The PDK used here is ASAP7 with modified .lib files: the timing, capacitance and power values were changed, while the .lef, .gds and wire RC files are unchanged. All results below are for the modified .lib, and differ from what the original PDK gives.

**src/rtl/seven_segment_pkg.sv**
```systemverilog
// Shared types, font table and polarity helper for the seven-segment decoder.
// Patterns are kept active-high {dp,g,f,e,d,c,b,a} until the output register.
package seven_segment_pkg;

  typedef logic [7:0] seg_t;

  localparam seg_t SEG_OFF = 8'h00;
  localparam seg_t SEG_ALL = 8'hFF;

  // Lowercase b and d keep them distinct from 8 and 0.
  localparam seg_t FONT [0:15] = '{
    8'h3F, 8'h06, 8'h5B, 8'h4F, 8'h66, 8'h6D, 8'h7D, 8'h07,
    8'h7F, 8'h6F, 8'h77, 8'h7C, 8'h39, 8'h5E, 8'h79, 8'h71
  };

  function automatic seg_t apply_polarity(seg_t s, bit active_low);
    return active_low ? ~s : s;
  endfunction

endpackage

```
**src/rtl/seven_segment_decoder.sv**
```systemverilog
// Hex nibble to registered seven-segment pattern with lamp-test/blank overrides.
// One cycle latency, no flow control; async reset forces all segments off.
module seven_segment_decoder
  import seven_segment_pkg::*;
#(
  parameter bit ACTIVE_LOW = 1'b1
) (
  input  logic       CLK,
  input  logic       RESET,
  input  logic [3:0] DIGIT,
  input  logic       DP,
  input  logic       BLANK,
  input  logic       LAMP_TEST,
  output logic [7:0] SEGMENT
);

  localparam seg_t L_OFF_PINS = apply_polarity(SEG_OFF, ACTIVE_LOW);

  seg_t w_font;
  seg_t w_pattern;
  seg_t r_segment;

  always_comb begin
    w_font    = FONT[DIGIT];
    w_pattern = {DP, w_font[6:0]};
    // Lamp test outranks blanking so a blanked display can still be tested.
    if (LAMP_TEST) begin
      w_pattern = SEG_ALL;
    end else if (BLANK) begin
      w_pattern = SEG_OFF;
    end
  end

  always_ff @(posedge CLK or posedge RESET) begin
    if (RESET) begin
      r_segment <= L_OFF_PINS;
    end else begin
      r_segment <= apply_polarity(w_pattern, ACTIVE_LOW);
    end
  end

  assign SEGMENT = r_segment;

endmodule

```
**config.mk**
```make
export PLATFORM = asap7
export DESIGN_NAME = seven_segment_decoder
export DESIGN_NICKNAME = d
export VERILOG_FILES = /design/src/rtl/seven_segment_pkg.sv /design/src/rtl/seven_segment_decoder.sv
export SDC_FILE = /design/constraint.sdc
export NUM_CORES = 1
export LEC_CHECK = 0
export BC_NLDM_LIB_FILES = /design/modified/asap7sc7p5t_AO_RVT_FF_nldm_211120.lib /design/modified/asap7sc7p5t_INVBUF_RVT_FF_nldm_220122.lib /design/modified/asap7sc7p5t_OA_RVT_FF_nldm_211120.lib /design/modified/asap7sc7p5t_SIMPLE_RVT_FF_nldm_211120.lib /design/modified/asap7sc7p5t_SEQ_RVT_FF_nldm_220123.lib
export BUFFER_PORTS_ARGS = -buffer_cell BUFx2_ASAP7_75t_R
export CAP_MARGIN = 20
export CORE_MARGIN = 1
export CORE_UTILIZATION = 30
export CORNER = BC
export DETAILED_ROUTE_END_ITERATION = 10
export GPL_TIMING_DRIVEN = 0
export PLACE_DENSITY = 0.52
export SETUP_SLACK_MARGIN = 40.0
export SLEW_MARGIN = 20
export SYNTH_ARGS = -nofsm -noshare
export SYNTH_HDL_FRONTEND = slang
export SYNTH_SLANG_ARGS = --single-unit
```
**constraint.sdc**
```tcl
# times in ps, capacitances in fF
create_clock -name CLK -period 150 [get_ports CLK]
set_input_delay 7.5 -clock CLK [delete_from_list [all_inputs] [get_ports CLK]]
set_output_delay 7.5 -clock CLK [all_outputs]
set_load 5 [all_outputs]
```
**asap7_excerpts/config.mk**
```make
# Some lines of asap7/config.mk
# A value set with ?= is a default, which the design's own settings replace.
export DONT_USE_CELLS          = *x1p*_ASAP7* *xp*_ASAP7*
export DONT_USE_CELLS          += SDF* ICG*
export IO_PLACER_H             ?= M4
export IO_PLACER_V             ?= M5
export MIN_ROUTING_LAYER       ?= M2
export MIN_CLK_ROUTING_LAYER   ?= M4
export MAX_ROUTING_LAYER       ?= M7
```
**asap7_excerpts/tech.lef**
```lef
# Some lines of asap7/lef/asap7_tech_1x_201209.lef
LAYER M2
  TYPE ROUTING ;
  DIRECTION HORIZONTAL ;
  WIDTH 0.018 ;
  PITCH 0.045 0.036 ;
END M2
LAYER M3
  TYPE ROUTING ;
  DIRECTION VERTICAL ;
  PITCH 0.036 ;
  WIDTH 0.018 ;
END M3
LAYER M4
  TYPE ROUTING ;
  DIRECTION HORIZONTAL ;
  PITCH 0.048 ;
  WIDTH 0.024 ;
END M4
LAYER M5
  TYPE ROUTING ;
  DIRECTION VERTICAL ;
  PITCH 0.048 ;
  WIDTH 0.024 ;
END M5
LAYER M6
  TYPE ROUTING ;
  DIRECTION HORIZONTAL ;
  PITCH 0.064 ;
  WIDTH 0.032 ;
END M6
LAYER M7
  TYPE ROUTING ;
  DIRECTION VERTICAL ;
  PITCH 0.064 ;
  WIDTH 0.032 ;
  TYPE ROUTING ;
  DIRECTION VERTICAL ;
END M7
# Some lines of asap7/lef/asap7sc7p5t_28_R_1x_220121a.lef
SITE asap7sc7p5t
  CLASS CORE ;
  SIZE 0.054 BY 0.270 ;
END asap7sc7p5t
```
**asap7_excerpts/setRC.tcl**
```tcl
# Some lines of asap7/setRC.tcl
# Resistance in kohm and capacitance in fF, per um of wire. Final timing uses extracted values instead.
set_layer_rc -layer M2 -resistance 4.62311E-02 -capacitance 1.84542E-01
set_layer_rc -layer M3 -resistance 3.63251E-02 -capacitance 1.53955E-01
set_layer_rc -layer M4 -resistance 2.03083E-02 -capacitance 1.89434E-01
set_layer_rc -layer M5 -resistance 1.93005E-02 -capacitance 1.71593E-01
set_layer_rc -layer M6 -resistance 1.18619E-02 -capacitance 1.76146E-01
set_layer_rc -layer M7 -resistance 1.25311E-02 -capacitance 1.47030E-01
set_wire_rc -signal -resistance 3.23151E-02 -capacitance 1.73323E-01
set_wire_rc -clock -resistance 5.13971E-02 -capacitance 1.44549E-01
```
**asap7_excerpts/modified/cells.lib**
```liberty
/* Modified .lib (not the original ASAP7 values) */
/* Excerpt of the modified library that the flow read. Cells: for some kinds of gate, the type with
   the most total area after synthesis of the first run. It also covers part of the worst setup path
   after layout of the first run. Some of that path's arcs have their delay table, with only the
   index points near the path's slews and loads. Further tables are examples, with their first few
   index points only. Units and nominal conditions, the same in each file, are given once. Other
   cells, attributes and tables are omitted. */
/* /design/modified/asap7sc7p5t_AO_RVT_FF_nldm_211120.lib (modified) */
library (asap7sc7p5t_AO_RVT_FF_nldm_211120) {
  delay_model : table_lookup;
  capacitive_load_unit (1,ff);
  leakage_power_unit : "1pW";
  time_unit : "1ps";
  voltage_unit : "1V";
  nom_voltage : 0.77;
  lu_table_template (delay_template_7x7_x1) {
    variable_1 : input_net_transition;
    variable_2 : total_output_net_capacitance;
  }
  power_lut_template (power_template_7x7_x1) {
    variable_1 : input_transition_time;
    variable_2 : total_output_net_capacitance;
  }
  cell (AO21x1_ASAP7_75t_R) {
    area : 0.08748;
    leakage_power () {
      value : 163.21;
    }
    pin (Y) {
      direction : output;
      function : "(A1 * A2) + (B)";
      timing () {
        related_pin : "A1";
        timing_sense : positive_unate;
        timing_type : combinational;
        cell_rise (delay_template_7x7_x1) {
          index_1 ("5, 10");
          index_2 ("0.72, 1.44");
          values ( \
            "18.9505, 22.4464", \
            "20.2998, 23.8015" \
          );
        }
      }
      internal_power () {
        related_pin : "B";
        when : "(!A1 * !A2)";
        rise_power (power_template_7x7_x1) {
          index_1 ("5, 10, 20");
          index_2 ("0.72, 1.44");
          values ( \
            "0.134528, 0.140857", \
            "0.128069, 0.133276", \
            "0.124286, 0.129007" \
          );
        }
      }
    }
    pin (A1) {
      direction : input;
      capacitance : 0.78121;
    }
    pin (A2) {
      direction : input;
      capacitance : 0.799058;
    }
    pin (B) {
      direction : input;
      capacitance : 0.799423;
    }
  }
}
/* /design/modified/asap7sc7p5t_INVBUF_RVT_FF_nldm_220122.lib (modified) */
library (asap7sc7p5t_INVBUF_RVT_FF_nldm_211120) {
  lu_table_template (delay_template_7x7_x1) {
    variable_1 : input_net_transition;
    variable_2 : total_output_net_capacitance;
  }
  cell (BUFx6f_ASAP7_75t_R) {
    area : 0.1458;
    leakage_power () {
      value : 506.204;
    }
    pin (Y) {
      direction : output;
      function : "A";
      timing () {
        related_pin : "A";
        timing_sense : positive_unate;
        timing_type : combinational;
        cell_rise (delay_template_7x7_x1) {
          index_1 ("10, 20, 40");
          index_2 ("2.88, 5.76");
          values ( \
            "19.8981, 22.5347", \
            "23.853, 26.5202", \
            "29.2712, 32.0131" \
          );
        }
      }
    }
    pin (A) {
      direction : input;
      capacitance : 1.37315;
    }
  }
  cell (INVx1_ASAP7_75t_R) {
    area : 0.04374;
    leakage_power () {
      value : 55.1214;
    }
    pin (Y) {
      direction : output;
      function : "!A";
      timing () {
        related_pin : "A";
        timing_sense : negative_unate;
        timing_type : combinational;
        cell_rise (delay_template_7x7_x1) {
          index_1 ("5, 10, 20, 40");
          index_2 ("1.44, 2.88");
          values ( \
            "6.39499, 9.84474", \
            "7.89517, 11.3294", \
            "10.3991, 14.4669", \
            "13.8476, 19.2966" \
          );
        }
      }
    }
    pin (A) {
      direction : input;
      capacitance : 0.704227;
    }
  }
}
/* /design/modified/asap7sc7p5t_OA_RVT_FF_nldm_211120.lib (modified) */
library (asap7sc7p5t_OA_RVT_FF_nldm_211120) {
  lu_table_template (delay_template_7x7_x1) {
    variable_1 : input_net_transition;
    variable_2 : total_output_net_capacitance;
  }
  power_lut_template (power_template_7x7_x1) {
    variable_1 : input_transition_time;
    variable_2 : total_output_net_capacitance;
  }
  cell (OA21x2_ASAP7_75t_R) {
    area : 0.10206;
    leakage_power () {
      value : 151.543;
    }
    pin (Y) {
      direction : output;
      function : "(A1 * B) + (A2 * B)";
      timing () {
        related_pin : "A1";
        timing_sense : positive_unate;
        timing_type : combinational;
        cell_rise (delay_template_7x7_x1) {
          index_1 ("5, 10, 20");
          index_2 ("1.44, 2.88");
          values ( \
            "16.2535, 18.8833", \
            "17.7722, 20.4027", \
            "20.684, 23.2874" \
          );
        }
      }
      internal_power () {
        related_pin : "B";
        when : "(!A1 * A2)";
        rise_power (power_template_7x7_x1) {
          index_1 ("5, 10, 20");
          index_2 ("1.44, 2.88, 5.76");
          values ( \
            "0.187935, 0.196632, 0.206324", \
            "0.182828, 0.190948, 0.201155", \
            "0.178712, 0.184522, 0.188102" \
          );
        }
      }
    }
    pin (A1) {
      direction : input;
      capacitance : 0.921352;
    }
    pin (A2) {
      direction : input;
      capacitance : 0.96625;
    }
    pin (B) {
      direction : input;
      capacitance : 0.948118;
    }
  }
}
/* /design/modified/asap7sc7p5t_SIMPLE_RVT_FF_nldm_211120.lib (modified) */
library (asap7sc7p5t_SIMPLE_RVT_FF_nldm_250407) {
  lu_table_template (delay_template_7x7) {
    variable_1 : input_net_transition;
    variable_2 : total_output_net_capacitance;
  }
  cell (AND2x2_ASAP7_75t_R) {
    area : 0.08748;
    cell_leakage_power : 111.495;
    leakage_power () {
      value : 111.495;
    }
    pin (Y) {
      direction : output;
      function : "(A * B)";
      timing () {
        related_pin : "A";
        timing_sense : positive_unate;
        timing_type : combinational;
        cell_rise (delay_template_7x7) {
          index_1 ("5, 10, 20");
          index_2 ("1.44, 2.88");
          values ( \
            "20.5237, 24.038", \
            "21.8936, 25.4045", \
            "24.3384, 27.868" \
          );
        }
      }
    }
    pin (A) {
      direction : input;
      capacitance : 0.576838;
    }
    pin (B) {
      direction : input;
      capacitance : 0.588551;
    }
  }
  cell (MAJx2_ASAP7_75t_R) {
    area : 0.13122;
    cell_leakage_power : 258.147;
    leakage_power () {
      value : 258.147;
    }
    pin (Y) {
      direction : output;
      function : "(A * B) + (A * C) + (B * C)";
      timing () {
        related_pin : "A";
        timing_sense : positive_unate;
        timing_type : combinational;
        cell_rise (delay_template_7x7) {
          index_1 ("5, 10, 20");
          index_2 ("1.44, 2.88");
          values ( \
            "20.2624, 23.3973", \
            "22.0235, 25.1535", \
            "25.507, 28.6278" \
          );
        }
      }
    }
    pin (A) {
      direction : input;
      capacitance : 0.686493;
    }
    pin (B) {
      direction : input;
      capacitance : 1.30073;
    }
    pin (C) {
      direction : input;
      capacitance : 1.12014;
    }
  }
  cell (NAND3x2_ASAP7_75t_R) {
    area : 0.2916;
    cell_leakage_power : 395.168;
    leakage_power () {
      value : 395.168;
    }
    pin (Y) {
      direction : output;
      function : "(!A) + (!B) + (!C)";
      timing () {
        related_pin : "A";
        timing_sense : negative_unate;
        timing_type : combinational;
        cell_rise (delay_template_7x7) {
          index_1 ("5, 10, 20");
          index_2 ("1.44, 2.88");
          values ( \
            "12.049, 15.6101", \
            "14.6453, 18.144", \
            "18.7311, 23.1256" \
          );
        }
      }
    }
    pin (A) {
      direction : input;
      capacitance : 3.46932;
    }
    pin (B) {
      direction : input;
      capacitance : 3.38513;
    }
    pin (C) {
      direction : input;
      capacitance : 3.14076;
    }
  }
  cell (NOR2x1_ASAP7_75t_R) {
    area : 0.08748;
    cell_leakage_power : 79.3601;
    leakage_power () {
      value : 79.3601;
    }
    pin (Y) {
      direction : output;
      function : "(!A * !B)";
      timing () {
        related_pin : "A";
        timing_sense : negative_unate;
        timing_type : combinational;
        cell_rise (delay_template_7x7) {
          index_1 ("5, 10, 20");
          index_2 ("0.72, 1.44, 2.88");
          values ( \
            "6.6585, 8.51233, 12.1382", \
            "7.85451, 9.76751, 13.4115", \
            "9.39535, 11.6762, 15.7253" \
          );
        }
      }
    }
    pin (A) {
      direction : input;
      capacitance : 1.50343;
    }
    pin (B) {
      direction : input;
      capacitance : 1.52378;
    }
  }
  cell (OR2x2_ASAP7_75t_R) {
    area : 0.08748;
    cell_leakage_power : 170.878;
    leakage_power () {
      value : 170.878;
    }
    pin (Y) {
      direction : output;
      function : "(A) + (B)";
      timing () {
        related_pin : "A";
        timing_sense : positive_unate;
        timing_type : combinational;
        cell_rise (delay_template_7x7) {
          index_1 ("5, 10");
          index_2 ("1.44, 2.88");
          values ( \
            "19.283, 22.4627", \
            "21.3899, 24.5614" \
          );
        }
      }
    }
    pin (A) {
      direction : input;
      capacitance : 0.591343;
    }
    pin (B) {
      direction : input;
      capacitance : 0.589203;
    }
  }
  cell (TIEHIx1_ASAP7_75t_R) {
    area : 0.04374;
    cell_leakage_power : 0.864846;
    leakage_power () {
      value : 0.864846;
    }
    pin (H) {
      direction : output;
      function : "1";
    }
  }
  cell (XOR2x2_ASAP7_75t_R) {
    area : 0.16038;
    cell_leakage_power : 160.874;
    leakage_power () {
      value : 160.874;
    }
    pin (Y) {
      direction : output;
      function : "(A * !B) + (!A * B)";
      timing () {
        related_pin : "A";
        timing_sense : non_unate;
        timing_type : combinational;
        cell_rise (delay_template_7x7) {
          index_1 ("5, 10");
          index_2 ("1.44, 2.88, 5.76");
          values ( \
            "23.0015, 25.5757, 29.9579", \
            "24.4626, 27.0409, 31.4222" \
          );
        }
      }
    }
    pin (A) {
      direction : input;
      capacitance : 1.05558;
    }
    pin (B) {
      direction : input;
      capacitance : 1.14664;
    }
  }
}
/* /design/modified/asap7sc7p5t_SEQ_RVT_FF_nldm_220123.lib (modified) */
library (asap7sc7p5t_SEQ_RVT_FF_nldm_220123) {
  lu_table_template (delay_template_7x7) {
    variable_1 : input_net_transition;
    variable_2 : total_output_net_capacitance;
  }
  power_lut_template (passive_power_template_7x1) {
    variable_1 : input_transition_time;
  }
  cell (DFFASRHQNx1_ASAP7_75t_R) {
    area : 0.37908;
    leakage_power () {
      value : 192.578;
    }
    pin (QN) {
      direction : output;
      function : "IQN";
      timing () {
        related_pin : "CLK";
        timing_sense : non_unate;
        timing_type : rising_edge;
        cell_fall (delay_template_7x7) {
          index_1 ("5, 10, 20");
          index_2 ("0.72, 1.44");
          values ( \
            "46.3834, 51.3597", \
            "48.3293, 53.3119", \
            "51.8881, 56.8629" \
          );
        }
      }
    }
    pin (CLK) {
      direction : input;
      capacitance : 0.518247;
      internal_power () {
        when : "(!D * !RESETN * !SETN * !QN)";
        rise_power (passive_power_template_7x1) {
          index_1 ("5, 10, 20");
          values ( \
            "0.29436, 0.290101, 0.285975" \
          );
        }
      }
    }
    pin (D) {
      direction : input;
      capacitance : 0.642132;
    }
    pin (RESETN) {
      direction : input;
      capacitance : 0.826996;
    }
    pin (SETN) {
      direction : input;
      capacitance : 1.19939;
    }
    ff (IQN,IQNN) {
      clear : "!SETN";
      clocked_on : "CLK";
      next_state : "!D";
      preset : "!RESETN";
    }
  }
}
```
Results with the modified .lib:
**Cells and area after synthesis of the first run, for the excerpt's cell types**

Cells by type:

| library cell | count | area of all instances (um2) |
|---|---|---|
| DFFASRHQNx1 | 8 | 3.033 |
| AO21x1 | 7 | 0.612 |
| OA21x2 | 6 | 0.612 |
| BUFx6f | 4 | 0.583 |
| INVx1 | 13 | 0.569 |
| AND2x2 | 5 | 0.437 |
| NOR2x1 | 4 | 0.350 |
| NAND3x2 | 1 | 0.292 |
| OR2x2 | 2 | 0.175 |
| XOR2x2 | 1 | 0.160 |
| MAJx2 | 1 | 0.131 |
| TIEHIx1 | 1 | 0.044 |
| other types (13) | 18 | 1.808 |
| total | 71 | 8.806 |

**Slew, load and delay along the final worst setup path of the first run**

With extracted wires. A load is pins plus wire; the timer also models wire resistance, so a delay can differ from the table's value at that load.

- Path type: flip-flop to output port
- Launch clock arrival: 43.3 ps

Arcs:

| library cell | timing arc | transitions | input wire delay (ps) | input slew (ps) | load (fF) | arc delay (ps) | arrival at the output (ps) |
|---|---|---|---|---|---|---|---|
| DFFASRHQNx1 | CLK->QN | rise->fall | 0.0 | 15.8 | 0.82 | 51.1 | 94.4 |
| INVx1 | A->Y | fall->rise | 0.1 | 18.8 | 1.51 | 10.2 | 104.7 |
| BUFx6f | A->Y | rise->rise | 0.2 | 12.6 | 5.12 | 22.8 | 127.6 |

- Data arrival time: 128.1 ps
- Required time: 142.5 ps
- Path slack: 14.4 ps

Results with the modified .lib:
==> run_summary.xml, run 1 <==
<?xml version="1.0" encoding="UTF-8"?>
<metrics>
  <group name="outcome">
    <metric name="status" unit="">complete, no violations</metric>
  </group>
  <group name="route">
    <metric name="firstDrtPassIters" unit="">1</metric>
    <metric name="route.layer.m2.wl" unit="µm">57</metric>
    <metric name="wl_per_cell" unit="µm">1.02</metric>
    <metric name="drt-total-wl" unit="µm">151</metric>
    <metric name="vias_per_cell" unit="">4.47</metric>
    <metric name="drc_errors" unit="">0</metric>
    <metric name="m3WireLength" unit="µm">77</metric>
    <metric name="drt_first_iter_violations" unit="">0</metric>
    <metric name="detailroute.via_count" unit="">661</metric>
    <metric name="detailroute.wirelength.m4" unit="µm">5</metric>
    <metric name="antenna_violating_nets_post_route" unit="">0</metric>
  </group>
  <group name="floorplanning">
    <metric name="core.rowCount" unit="">19</metric>
    <metric name="floorplan.core_area" unit="µm²">27.4</metric>
    <metric name="initial_utilization" unit="">0.321</metric>
    <metric name="die-area" unit="µm²">55.0</metric>
    <metric name="die_h" unit="µm">7.42</metric>
    <metric name="die_x_extent" unit="µm">7.42</metric>
    <metric name="boundaryPins" unit="">17</metric>
  </group>
  <group name="grt">
    <metric name="largest_net_degree_at_the_start_of_global_routing" unit="">11</metric>
    <metric name="via_count_of_the_first_global_routing_pass" unit="">641</metric>
    <metric name="grt_pass1_wl" unit="µm">271</metric>
    <metric name="grt-ovfl-total" unit="">0</metric>
    <metric name="groute.usage.overall" unit="">0.0371</metric>
  </group>
  <group name="synthesis">
    <metric name="synth.cell_area" unit="µm²">8.81</metric>
    <metric name="async_flop_share" unit="">1.00</metric>
    <metric name="synth-seq-cells" unit="">8</metric>
    <metric name="synth_warnings" unit="">1</metric>
    <metric name="unique_cell_type_count_in_the_yosys_netlist" unit="">25</metric>
    <metric name="netlist_instances" unit="">71</metric>
    <metric name="synth_area_per_cell" unit="µm²">0.124</metric>
    <metric name="synth_top_flop_cell" unit="">DFFASRHQNx1</metric>
    <metric name="yosysSeqAreaShare" unit="">0.344</metric>
  </group>
  <group name="critical_path">
    <metric name="type_of_destination_of_the_critical_path" unit="">output pin</metric>
    <metric name="critPathRequiredTime" unit="ps">143</metric>
    <metric name="worst_setup_path_startpoint" unit="">SEGMENT[7]</metric>
    <metric name="path_class" unit="">flop to output pin</metric>
    <metric name="critical_path.max_fanout" unit="">1</metric>
    <metric name="startpoint_type" unit="">flop</metric>
    <metric name="arr_time_crit_path" unit="ps">128</metric>
  </group>
  <group name="min_path">
    <metric name="hp-class" unit="">input port to flop</metric>
    <metric name="worst_hold_path.num_cells" unit="">3</metric>
    <metric name="hold_sp" unit="">LAMP_TEST</metric>
  </group>
  <group name="placed_design">
    <metric name="placement.io_buffers" unit="">13</metric>
    <metric name="dp_area" unit="µm²">11.9</metric>
    <metric name="numPlacedInstances" unit="">129</metric>
    <metric name="place_congestion" unit="">0.474</metric>
    <metric name="dp_hpwl" unit="µm">110</metric>
  </group>
  <group name="cts">
    <metric name="clkSinkCount" unit="">8</metric>
    <metric name="numCtsBuffers" unit="">3</metric>
    <metric name="clk_pin_slew_worst_paths" unit="ps">16</metric>
    <metric name="clock_tree.root_cell" unit="">BUFx2</metric>
    <metric name="max-clock-path-buffers" unit="">2</metric>
    <metric name="cts_tree" unit="">done</metric>
    <metric name="ctsHtreeMaxLevel" unit="">1</metric>
  </group>
  <group name="cells_and_area">
    <metric name="filler_cell_count" unit="">156</metric>
    <metric name="final_core_utilization" unit="">0.532</metric>
    <metric name="finalInstanceArea" unit="µm²">14.6</metric>
    <metric name="largest_reg_flops" unit="">8</metric>
    <metric name="post_route_cells_drive_above_1_share" unit="">0.545</metric>
    <metric name="antenna_cells_inserted" unit="">0</metric>
    <metric name="area_delta_synth_final" unit="%">65.6</metric>
    <metric name="final_cells" unit="">148</metric>
    <metric name="final_nets" unit="">121</metric>
  </group>
  <group name="power_and_ir_drop">
    <metric name="max-vdd-ir-drop" unit="mV">7.11</metric>
    <metric name="powerDensity" unit="nW/µm²">15000</metric>
    <metric name="leak_pwr" unit="nW">14.5</metric>
  </group>
  <group name="timing">
    <metric name="maxSlewViolCount" unit="">0</metric>
    <metric name="timing.max_slew.rel_slack" unit="">0.817</metric>
    <metric name="timing.final.setup_violations" unit="">0</metric>
    <metric name="max_freq" unit="GHz">7.37</metric>
    <metric name="tightest_slew" unit="ps">58.5</metric>
    <metric name="timing.final.crit_period" unit="ps">136</metric>
    <metric name="hold_viol" unit="">0</metric>
    <metric name="layout_worst_path_cycle_share" unit="">0.904</metric>
    <metric name="grt_setup_unrepaired" unit="">yes</metric>
  </group>
  <group name="job">
    <metric name="max_cap_violations" unit="">0</metric>
  </group>
</metrics>
[cell type report]
type,instances,area [µm²],share of cell area
timing repair buffer,29,3.38,0.232
tie,8,0.350,0.0240
tap,38,1.11,0.0760
sequential,8,3.03,0.208
buffer,6,1.39,0.0950
clock buffer,3,0.219,0.0150
multi-input combinational,41,4.26,0.292
inverter,15,0.846,0.0580
[critical path, stage by stage, from the launching register on]
cell,delay [ps]
DFFASRHQNx1,51
INVx1,10
BUFx6f,23
[per-stage QoR]
| stage | setup TNS, ps | power [W] | setup WS [ps] | hold slack [ps] |
|---|---|---|---|---|
| global placement | -66.7 | 0.000146 | -32.1 | 21.2 |
| finish | 0 | 0.000219 | 14.4 | 3.94 |
| floorplan | 0 | 0.000131 | 8.03 | 3.68 |
| global route | 0 | 0.000228 | 7.16 | 2.36 |
| CTS | 0 | 0.000219 | 12.4 | 2.93 |
| detailed placement | -65.7 | 0.000146 | -32.5 | 21.2 |
[layout by cell type (no fill, tap or decap), types with 4 or more instances in the layout]
cell type    instances
BUFx2               14
INVx1               11
OA21x2               6
AO21x1               7
AND2x2               4
BUFx12f              7
NOR2x1               4
BUFx3                5
DFFASRHQNx1          8
TIEHIx1              8
BUFx6f              10
[cell usage after synthesis (2+ instances only)]
master,count,area share
NOR2x1,4,0.040
OR2x2,2,0.020
OA21x2,6,0.070
DFFASRHQNx1,8,0.34
AND3x1,3,0.030
AO21x1,7,0.070
AND4x1,2,0.023
AOI21x1,2,0.026
INVx1,13,0.065
OR3x1,2,0.020
AND2x2,5,0.050
BUFx6f,4,0.066
[cells by family after synthesis]
family	synth area share
adders and majority gates	0.0149
DFF	0.344
buffers and inverters	0.174
and+or+nand+nor	0.252
xor gates and xnor gates	0.0182
AOI/OAI and AO/OA	0.192
other	0.00497
[repair_timing]
| action | CTS | global route |
|---|---|---|
| resized for setup | 30 | 4 |
| pin swaps | 3 | 3 |
| endpoints found under the hold margin | 16 | 0 |
| setup endpoints to repair | 11 | 9 |
| setup buffers | 6 | 0 |
| cloned | 1 | 1 |
| hold buffers | 8 | 0 |
[per-layer routing]
layer  vias to the layer above  track usage  part of all wire
M6                           0            0                 0
M3                          26       0.0730              0.51
M4                          11      0.00942             0.033
M1                         294            -                 -
M2                         330       0.0720              0.38
M5                           0       0.0273             0.073
M7                           -            0                 0
[worst paths after layout]
path                              end  slack, ps
worst min-delay path       SEGMENT[2]          4
max in group asynchronous  SEGMENT[4]         98
min in group asynchronous  SEGMENT[7]         19
worst max-delay path       SEGMENT[7]         14
[power by group]
part / leakage, nW / switching, W / internal (W)
registers: 0.917 / 0.00000166 / 0.0000584
clock network: 0.253 / 0.0000239 / 0.0000245
logic: 13.4 / 0.0000515 / 0.0000592
total: 14.5 / 0.0000771 / 0.000142
Power figures use the tool's default switching activity.
==> run 2: changes to the inputs <==
--- a/config.mk
+++ b/config.mk
@@ -13,7 +13,6 @@
 export CORNER = BC
 export DETAILED_ROUTE_END_ITERATION = 10
 export GPL_TIMING_DRIVEN = 0
-export PLACE_DENSITY = 0.52
 export SETUP_SLACK_MARGIN = 40.0
 export SLEW_MARGIN = 20
 export SYNTH_ARGS = -nofsm -noshare
Results with the modified .lib:
==> run 2 against run 1 <==
Compared with the run above:
- wire length is 1.3% higher
- non-clock buffer count unchanged
- via count rose by 1.1%
- cell area rose by 1.5%
- core utilization grew 0.80 points
- power grew 1.2%
- die area unchanged
- critical path depth unchanged
- hold slack got worse by 0.93 ps
- cell count did not move
- largest power group unchanged
==> run_summary.xml, run 2 (synthesis gave the netlist of run 1 again) <==
<?xml version="1.0" encoding="UTF-8"?>
<metrics>
  <group name="timing">
    <metric name="hold_viol" unit="">0</metric>
    <metric name="grt_setup_unrepaired" unit="">yes</metric>
    <metric name="timing.final.setup_violations" unit="">0</metric>
    <metric name="post-route-worst-setup-slack" unit="ps">15.0</metric>
    <metric name="maxSlewViolCount" unit="">0</metric>
    <metric name="layout_worst_path_cycle_share" unit="">0.900</metric>
    <metric name="timing.final.crit_period" unit="ps">135</metric>
    <metric name="max_freq" unit="GHz">7.41</metric>
    <metric name="setup_total_negative_slack" unit="ps">0</metric>
    <metric name="holdWs" unit="ps">3.01</metric>
    <metric name="tightest_slew" unit="ps">58.3</metric>
    <metric name="timing.max_slew.rel_slack" unit="">0.818</metric>
  </group>
  <group name="grt">
    <metric name="largest_net_degree_at_the_start_of_global_routing" unit="">11</metric>
    <metric name="grt-ovfl-total" unit="">0</metric>
    <metric name="via_count_of_the_first_global_routing_pass" unit="">663</metric>
    <metric name="grt_pass1_wl" unit="µm">278</metric>
    <metric name="groute.usage.overall" unit="">0.0380</metric>
  </group>
  <group name="floorplanning">
    <metric name="floorplan.core_area" unit="µm²">27.4</metric>
    <metric name="die_h" unit="µm">7.42</metric>
    <metric name="core.rowCount" unit="">19</metric>
    <metric name="die-area" unit="µm²">55.0</metric>
    <metric name="boundaryPins" unit="">17</metric>
    <metric name="die_x_extent" unit="µm">7.42</metric>
    <metric name="initial_utilization" unit="">0.321</metric>
  </group>
  <group name="route">
    <metric name="detailroute.via_count" unit="">668</metric>
    <metric name="antenna_violating_nets_post_route" unit="">0</metric>
    <metric name="drt-total-wl" unit="µm">153</metric>
    <metric name="drt_first_iter_violations" unit="">8</metric>
    <metric name="firstDrtPassIters" unit="">2</metric>
    <metric name="drc_errors" unit="">0</metric>
    <metric name="wl_per_cell" unit="µm">1.03</metric>
    <metric name="vias_per_cell" unit="">4.51</metric>
  </group>
  <group name="cts">
    <metric name="cts_tree" unit="">done</metric>
    <metric name="max-clock-path-buffers" unit="">2</metric>
    <metric name="clock_tree.root_cell" unit="">BUFx2</metric>
    <metric name="ctsHtreeMaxLevel" unit="">1</metric>
    <metric name="clk_pin_slew_worst_paths" unit="ps">16</metric>
    <metric name="clkSinkCount" unit="">8</metric>
    <metric name="numCtsBuffers" unit="">3</metric>
  </group>
  <group name="cells_and_area">
    <metric name="final_core_utilization" unit="">0.540</metric>
    <metric name="final_cell_mix" unit="">14 x BUFx2, 12 x BUFx6f, 11 x INVx1</metric>
    <metric name="filler_cell_count" unit="">153</metric>
    <metric name="post_route_cells_drive_above_1_share" unit="">0.545</metric>
    <metric name="final_cells" unit="">148</metric>
    <metric name="antenna_cells_inserted" unit="">0</metric>
    <metric name="multi_input_comb_area" unit="µm²">4.26</metric>
    <metric name="most_common_cell_after_layout_fill_and_taps_aside" unit="">BUFx2</metric>
    <metric name="largest_reg_flops" unit="">8</metric>
    <metric name="area_delta_synth_final" unit="%">68.1</metric>
    <metric name="final_nets" unit="">121</metric>
    <metric name="area.sequential" unit="µm²">3.03</metric>
  </group>
  <group name="min_path">
    <metric name="hp-class" unit="">input port to flop</metric>
    <metric name="worst_hold_path.num_cells" unit="">3</metric>
  </group>
  <group name="critical_path">
    <metric name="arr_time_crit_path" unit="ps">127</metric>
    <metric name="critPathRequiredTime" unit="ps">143</metric>
    <metric name="type_of_destination_of_the_critical_path" unit="">output pin</metric>
    <metric name="startpoint_type" unit="">flop</metric>
    <metric name="path_class" unit="">flop to output pin</metric>
    <metric name="critical_path.max_fanout" unit="">1</metric>
  </group>
  <group name="outcome">
    <metric name="status" unit="">complete, no violations</metric>
  </group>
  <group name="placed_design">
    <metric name="placement.io_buffers" unit="">13</metric>
    <metric name="place_congestion" unit="">0.466</metric>
    <metric name="dp_hpwl" unit="µm">110</metric>
    <metric name="dpl_worst_slack" unit="ps">-30.9</metric>
    <metric name="numPlacedInstances" unit="">129</metric>
  </group>
  <group name="power_and_ir_drop">
    <metric name="power_frac_seq" unit="">0.270</metric>
    <metric name="switching_share" unit="">0.350</metric>
    <metric name="powerDensity" unit="nW/µm²">15000</metric>
    <metric name="power_frac_clock" unit="">0.219</metric>
    <metric name="comb_power_share" unit="">0.510</metric>
    <metric name="net-switching-power" unit="W">0.0000776</metric>
    <metric name="max-vdd-ir-drop" unit="mV">7.17</metric>
    <metric name="power_report.internal_total" unit="W">0.000144</metric>
    <metric name="leak_pwr" unit="nW">15.0</metric>
  </group>
  <group name="job">
    <metric name="max_cap_violations" unit="">0</metric>
  </group>
</metrics>
run 2: cell types whose count changed in the layout (fill, tap and decap cells not counted):
cell and delta:
BUFx12f +1, BUFx6f +2, INVx4 +1, BUFx4f -2
BUFx3 -1, INVx5 -1
run 2: power by group through the flow:
stage	Sequential, W	Clock (W)	Combinational (W)
final	0.0000600	0.0000487	0.000113
after floorplan	0.0000613	0	0.0000699
after global placement	0.0000613	0	0.0000841
after CTS	0.0000600	0.0000497	0.000107
after global routing	0.0000603	0.0000525	0.000118
after detailed placement	0.0000614	0	0.0000844
run 2: layout make-up:
type,instances,area share
Buffer,6,0.0936
Clock buffer,3,0.0148
Tap cell,38,0.0749
Inverter,15,0.0562
Sequential cell,8,0.205
Multi-Input combinational cell,41,0.288
Timing Repair Buffer,29,0.244
Tie cell,8,0.0236
run 2: critical path, cell delays in order, from the launching register on:
cell and delay [ps]:
DFFASRHQNx1 51, INVx1 10, BUFx6f 23
run 2: stage by stage:
step | instance area [µm²] | total power, W
after global placement | 11.9 | 0.000145
final | 14.8 | 0.000222
after global routing | 14.8 | 0.000230
after detailed placement | 11.9 | 0.000146
after CTS | 14.2 | 0.000217
after floorplan | 9.80 | 0.000131
run 2: final timing paths:
path                             from         end  slack (ps)
setup / recovery           SEGMENT[0]  SEGMENT[0]          15
hold / removal              LAMP_TEST  SEGMENT[2]           3
max in group asynchronous       RESET  SEGMENT[7]          98
min in group asynchronous       RESET  SEGMENT[3]          19
run 2: per-layer routing:
metal	up-vias	routed length, µm	global-route usage	part of all wire
M7	-	0	0	0
M6	0	0	0	0
M5	0	5	0.0200	0.033
M4	7	13	0.0145	0.085
M3	39	80	0.0752	0.52
M2	328	52	0.0763	0.34
M1	294	-	-	-
run 2: timing repair:
action,4_1_cts,5_1_grt
resized for setup,29,9
pin swaps,3,5
setup buffers,4,3
endpoints found under the hold margin,16,0
endpoints found under the setup margin,11,10
cloned,1,0
hold buffers,8,0
==> run 3: changes to the inputs <==
--- a/config.mk
+++ b/config.mk
@@ -8,7 +8,7 @@
 export BC_NLDM_LIB_FILES = /design/modified/asap7sc7p5t_AO_RVT_FF_nldm_211120.lib /design/modified/asap7sc7p5t_INVBUF_RVT_FF_nldm_220122.lib /design/modified/asap7sc7p5t_OA_RVT_FF_nldm_211120.lib /design/modified/asap7sc7p5t_SIMPLE_RVT_FF_nldm_211120.lib /design/modified/asap7sc7p5t_SEQ_RVT_FF_nldm_220123.lib
 export BUFFER_PORTS_ARGS = -buffer_cell BUFx2_ASAP7_75t_R
 export CAP_MARGIN = 20
-export CORE_MARGIN = 1
+export CORE_MARGIN = 2
 export CORE_UTILIZATION = 30
 export CORNER = BC
 export DETAILED_ROUTE_END_ITERATION = 10
Results with the modified .lib:
==> run 3 against run 2 <==
Compared with the run above:
- non-clock buffer count fell by 1
- fmax fell by 0.98%
- die area rose by 61%
- power fell by 1.4%
- critical endpoint unchanged
- largest power group unchanged
==> run_summary.xml, run 3 (synthesis gave the netlist of run 1 again) <==
<?xml version="1.0" encoding="UTF-8"?>
<metrics>
  <group name="outcome">
    <metric name="status" unit="">complete, no violations</metric>
  </group>
  <group name="min_path">
    <metric name="hp-class" unit="">input port to flop</metric>
    <metric name="worst_hold_path.num_cells" unit="">3</metric>
  </group>
  <group name="power_and_ir_drop">
    <metric name="power_report.internal_total" unit="W">0.000141</metric>
    <metric name="leak_pwr" unit="nW">14.3</metric>
    <metric name="net-switching-power" unit="W">0.0000775</metric>
    <metric name="power_frac_clock" unit="">0.223</metric>
    <metric name="power_frac_seq" unit="">0.274</metric>
    <metric name="total_power" unit="W">0.000219</metric>
    <metric name="max-vdd-ir-drop" unit="mV">6.45</metric>
    <metric name="comb_power_share" unit="">0.502</metric>
    <metric name="powerDensity" unit="nW/µm²">15200</metric>
    <metric name="switching_share" unit="">0.354</metric>
  </group>
  <group name="grt">
    <metric name="grt_pass1_wl" unit="µm">295</metric>
    <metric name="via_count_of_the_first_global_routing_pass" unit="">689</metric>
    <metric name="largest_net_degree_at_the_start_of_global_routing" unit="">11</metric>
    <metric name="groute.usage.overall" unit="">0.0256</metric>
    <metric name="grt-ovfl-total" unit="">0</metric>
  </group>
  <group name="route">
    <metric name="detailroute.via_count" unit="">665</metric>
    <metric name="detailroute.wirelength.m4" unit="µm">23</metric>
    <metric name="route.layer.m2.wl" unit="µm">54</metric>
    <metric name="wl_per_cell" unit="µm">1.15</metric>
    <metric name="vias_per_cell" unit="">4.52</metric>
    <metric name="drt_first_iter_violations" unit="">4</metric>
    <metric name="antenna_violating_nets_post_route" unit="">0</metric>
    <metric name="firstDrtPassIters" unit="">3</metric>
    <metric name="m3WireLength" unit="µm">81</metric>
    <metric name="drc_errors" unit="">0</metric>
    <metric name="drt-total-wl" unit="µm">169</metric>
  </group>
  <group name="cts">
    <metric name="cts_tree" unit="">done</metric>
    <metric name="clock_tree.root_cell" unit="">BUFx2</metric>
    <metric name="numCtsBuffers" unit="">3</metric>
    <metric name="clk_pin_slew_worst_paths" unit="ps">16</metric>
    <metric name="ctsHtreeMaxLevel" unit="">1</metric>
    <metric name="max-clock-path-buffers" unit="">2</metric>
    <metric name="clkSinkCount" unit="">8</metric>
  </group>
  <group name="critical_path">
    <metric name="critPathRequiredTime" unit="ps">143</metric>
    <metric name="arr_time_crit_path" unit="ps">129</metric>
    <metric name="slowest_delay" unit="ps">51</metric>
    <metric name="type_of_destination_of_the_critical_path" unit="">output pin</metric>
    <metric name="path_class" unit="">flop to output pin</metric>
    <metric name="timing.critical_path.depth" unit="">2</metric>
    <metric name="worstPathCellList" unit="">INVx1 -&gt; BUFx6f</metric>
    <metric name="critPathTopFamily" unit="">flip-flops</metric>
    <metric name="startpoint_type" unit="">flop</metric>
    <metric name="critical_path.max_fanout" unit="">1</metric>
    <metric name="path_buf_inv" unit="">2</metric>
    <metric name="critPathSlowestCell" unit="">DFFASRHQNx1</metric>
  </group>
  <group name="floorplanning">
    <metric name="die_x_extent" unit="µm">9.42</metric>
    <metric name="die_h" unit="µm">9.42</metric>
    <metric name="initial_utilization" unit="">0.321</metric>
    <metric name="die-area" unit="µm²">88.7</metric>
    <metric name="boundaryPins" unit="">17</metric>
    <metric name="floorplan.core_area" unit="µm²">27.4</metric>
    <metric name="core.rowCount" unit="">19</metric>
  </group>
  <group name="placed_design">
    <metric name="dp_hpwl" unit="µm">124</metric>
    <metric name="dpl_worst_slack" unit="ps">-31.1</metric>
    <metric name="numPlacedInstances" unit="">129</metric>
    <metric name="placement.io_buffers" unit="">13</metric>
    <metric name="place_congestion" unit="">0.466</metric>
  </group>
  <group name="timing">
    <metric name="post-route-worst-setup-slack" unit="ps">13.7</metric>
    <metric name="maxSlewViolCount" unit="">0</metric>
    <metric name="grt_setup_unrepaired" unit="">yes</metric>
    <metric name="timing.final.crit_period" unit="ps">136</metric>
    <metric name="max_freq" unit="GHz">7.34</metric>
    <metric name="tightest_slew" unit="ps">58.5</metric>
    <metric name="hold_viol" unit="">0</metric>
    <metric name="layout_worst_path_cycle_share" unit="">0.909</metric>
    <metric name="timing.final.setup_violations" unit="">0</metric>
    <metric name="timing.max_slew.rel_slack" unit="">0.817</metric>
  </group>
  <group name="cells_and_area">
    <metric name="area_delta_synth_final" unit="%">63.9</metric>
    <metric name="final_nets" unit="">120</metric>
    <metric name="most_common_cell_after_layout_fill_and_taps_aside" unit="">BUFx2</metric>
    <metric name="final_cell_mix" unit="">14 x BUFx2, 11 x INVx1, 10 x BUFx6f</metric>
    <metric name="filler_cell_count" unit="">153</metric>
    <metric name="largest_reg_flops" unit="">8</metric>
    <metric name="antenna_cells_inserted" unit="">0</metric>
    <metric name="post_route_cells_drive_above_1_share" unit="">0.541</metric>
    <metric name="final_cells" unit="">147</metric>
  </group>
  <group name="job">
    <metric name="max_cap_violations" unit="">0</metric>
  </group>
</metrics>
-- run 3: final cells by class --
| type | count | area, µm² | area share |
|---|---|---|---|
| multi-input combinational | 41 | 4.26 | 0.295 |
| sequential | 8 | 3.03 | 0.210 |
| inverter | 15 | 0.831 | 0.0576 |
| tap | 38 | 1.11 | 0.0768 |
| timing repair buffer | 28 | 3.25 | 0.225 |
| clock buffer | 3 | 0.219 | 0.0152 |
| tie | 8 | 0.350 | 0.0242 |
| buffer | 6 | 1.39 | 0.0960 |
-- run 3: worst paths after layout --
path	startpoint	endpoint
max	SEGMENT[0]	SEGMENT[0]
min	LAMP_TEST	SEGMENT[5]
max in group asynchronous	RESET	SEGMENT[7]
min in group asynchronous	RESET	SEGMENT[3]
-- run 3: per-stage QoR --
step	util	hold WS (ps)	TNS (ps)	area, µm²
after floorplan	-	3.68	0	9.80
after global placement	0.432	21.1	-61.3	11.9
after detailed placement	0.432	21.2	-62.8	11.9
after CTS	0.522	2.43	0	14.3
after global routing	0.526	3.10	0	14.4
final	0.526	2.80	0	14.4
-- run 3: repair_timing --
action	in CTS	in global routing
hold endpoints to repair	16	0
gates cloned	1	1
resized for setup	35	1
pin swaps	3	3
hold buffers	8	0
setup buffers	5	0
endpoints found under the setup margin	11	10
-- run 3: per-layer routing --
layer,up-vias,track usage,share of wire
M7,-,0,0
M6,0,0,0
M5,0,0.0158,0.059
M4,8,0.0170,0.14
M3,30,0.0476,0.48
M2,335,0.0459,0.32
M1,292,-,-
-- run 3: power groups by stage --
stage	clock (W)	combinational, W	sequential (W)
detailed placement	0	0.0000846	0.0000614
global route	0.0000514	0.000114	0.0000602
global placement	0	0.0000845	0.0000613
CTS	0.0000499	0.000109	0.0000601
finish	0.0000489	0.000110	0.0000600
floorplan	0	0.0000699	0.0000613
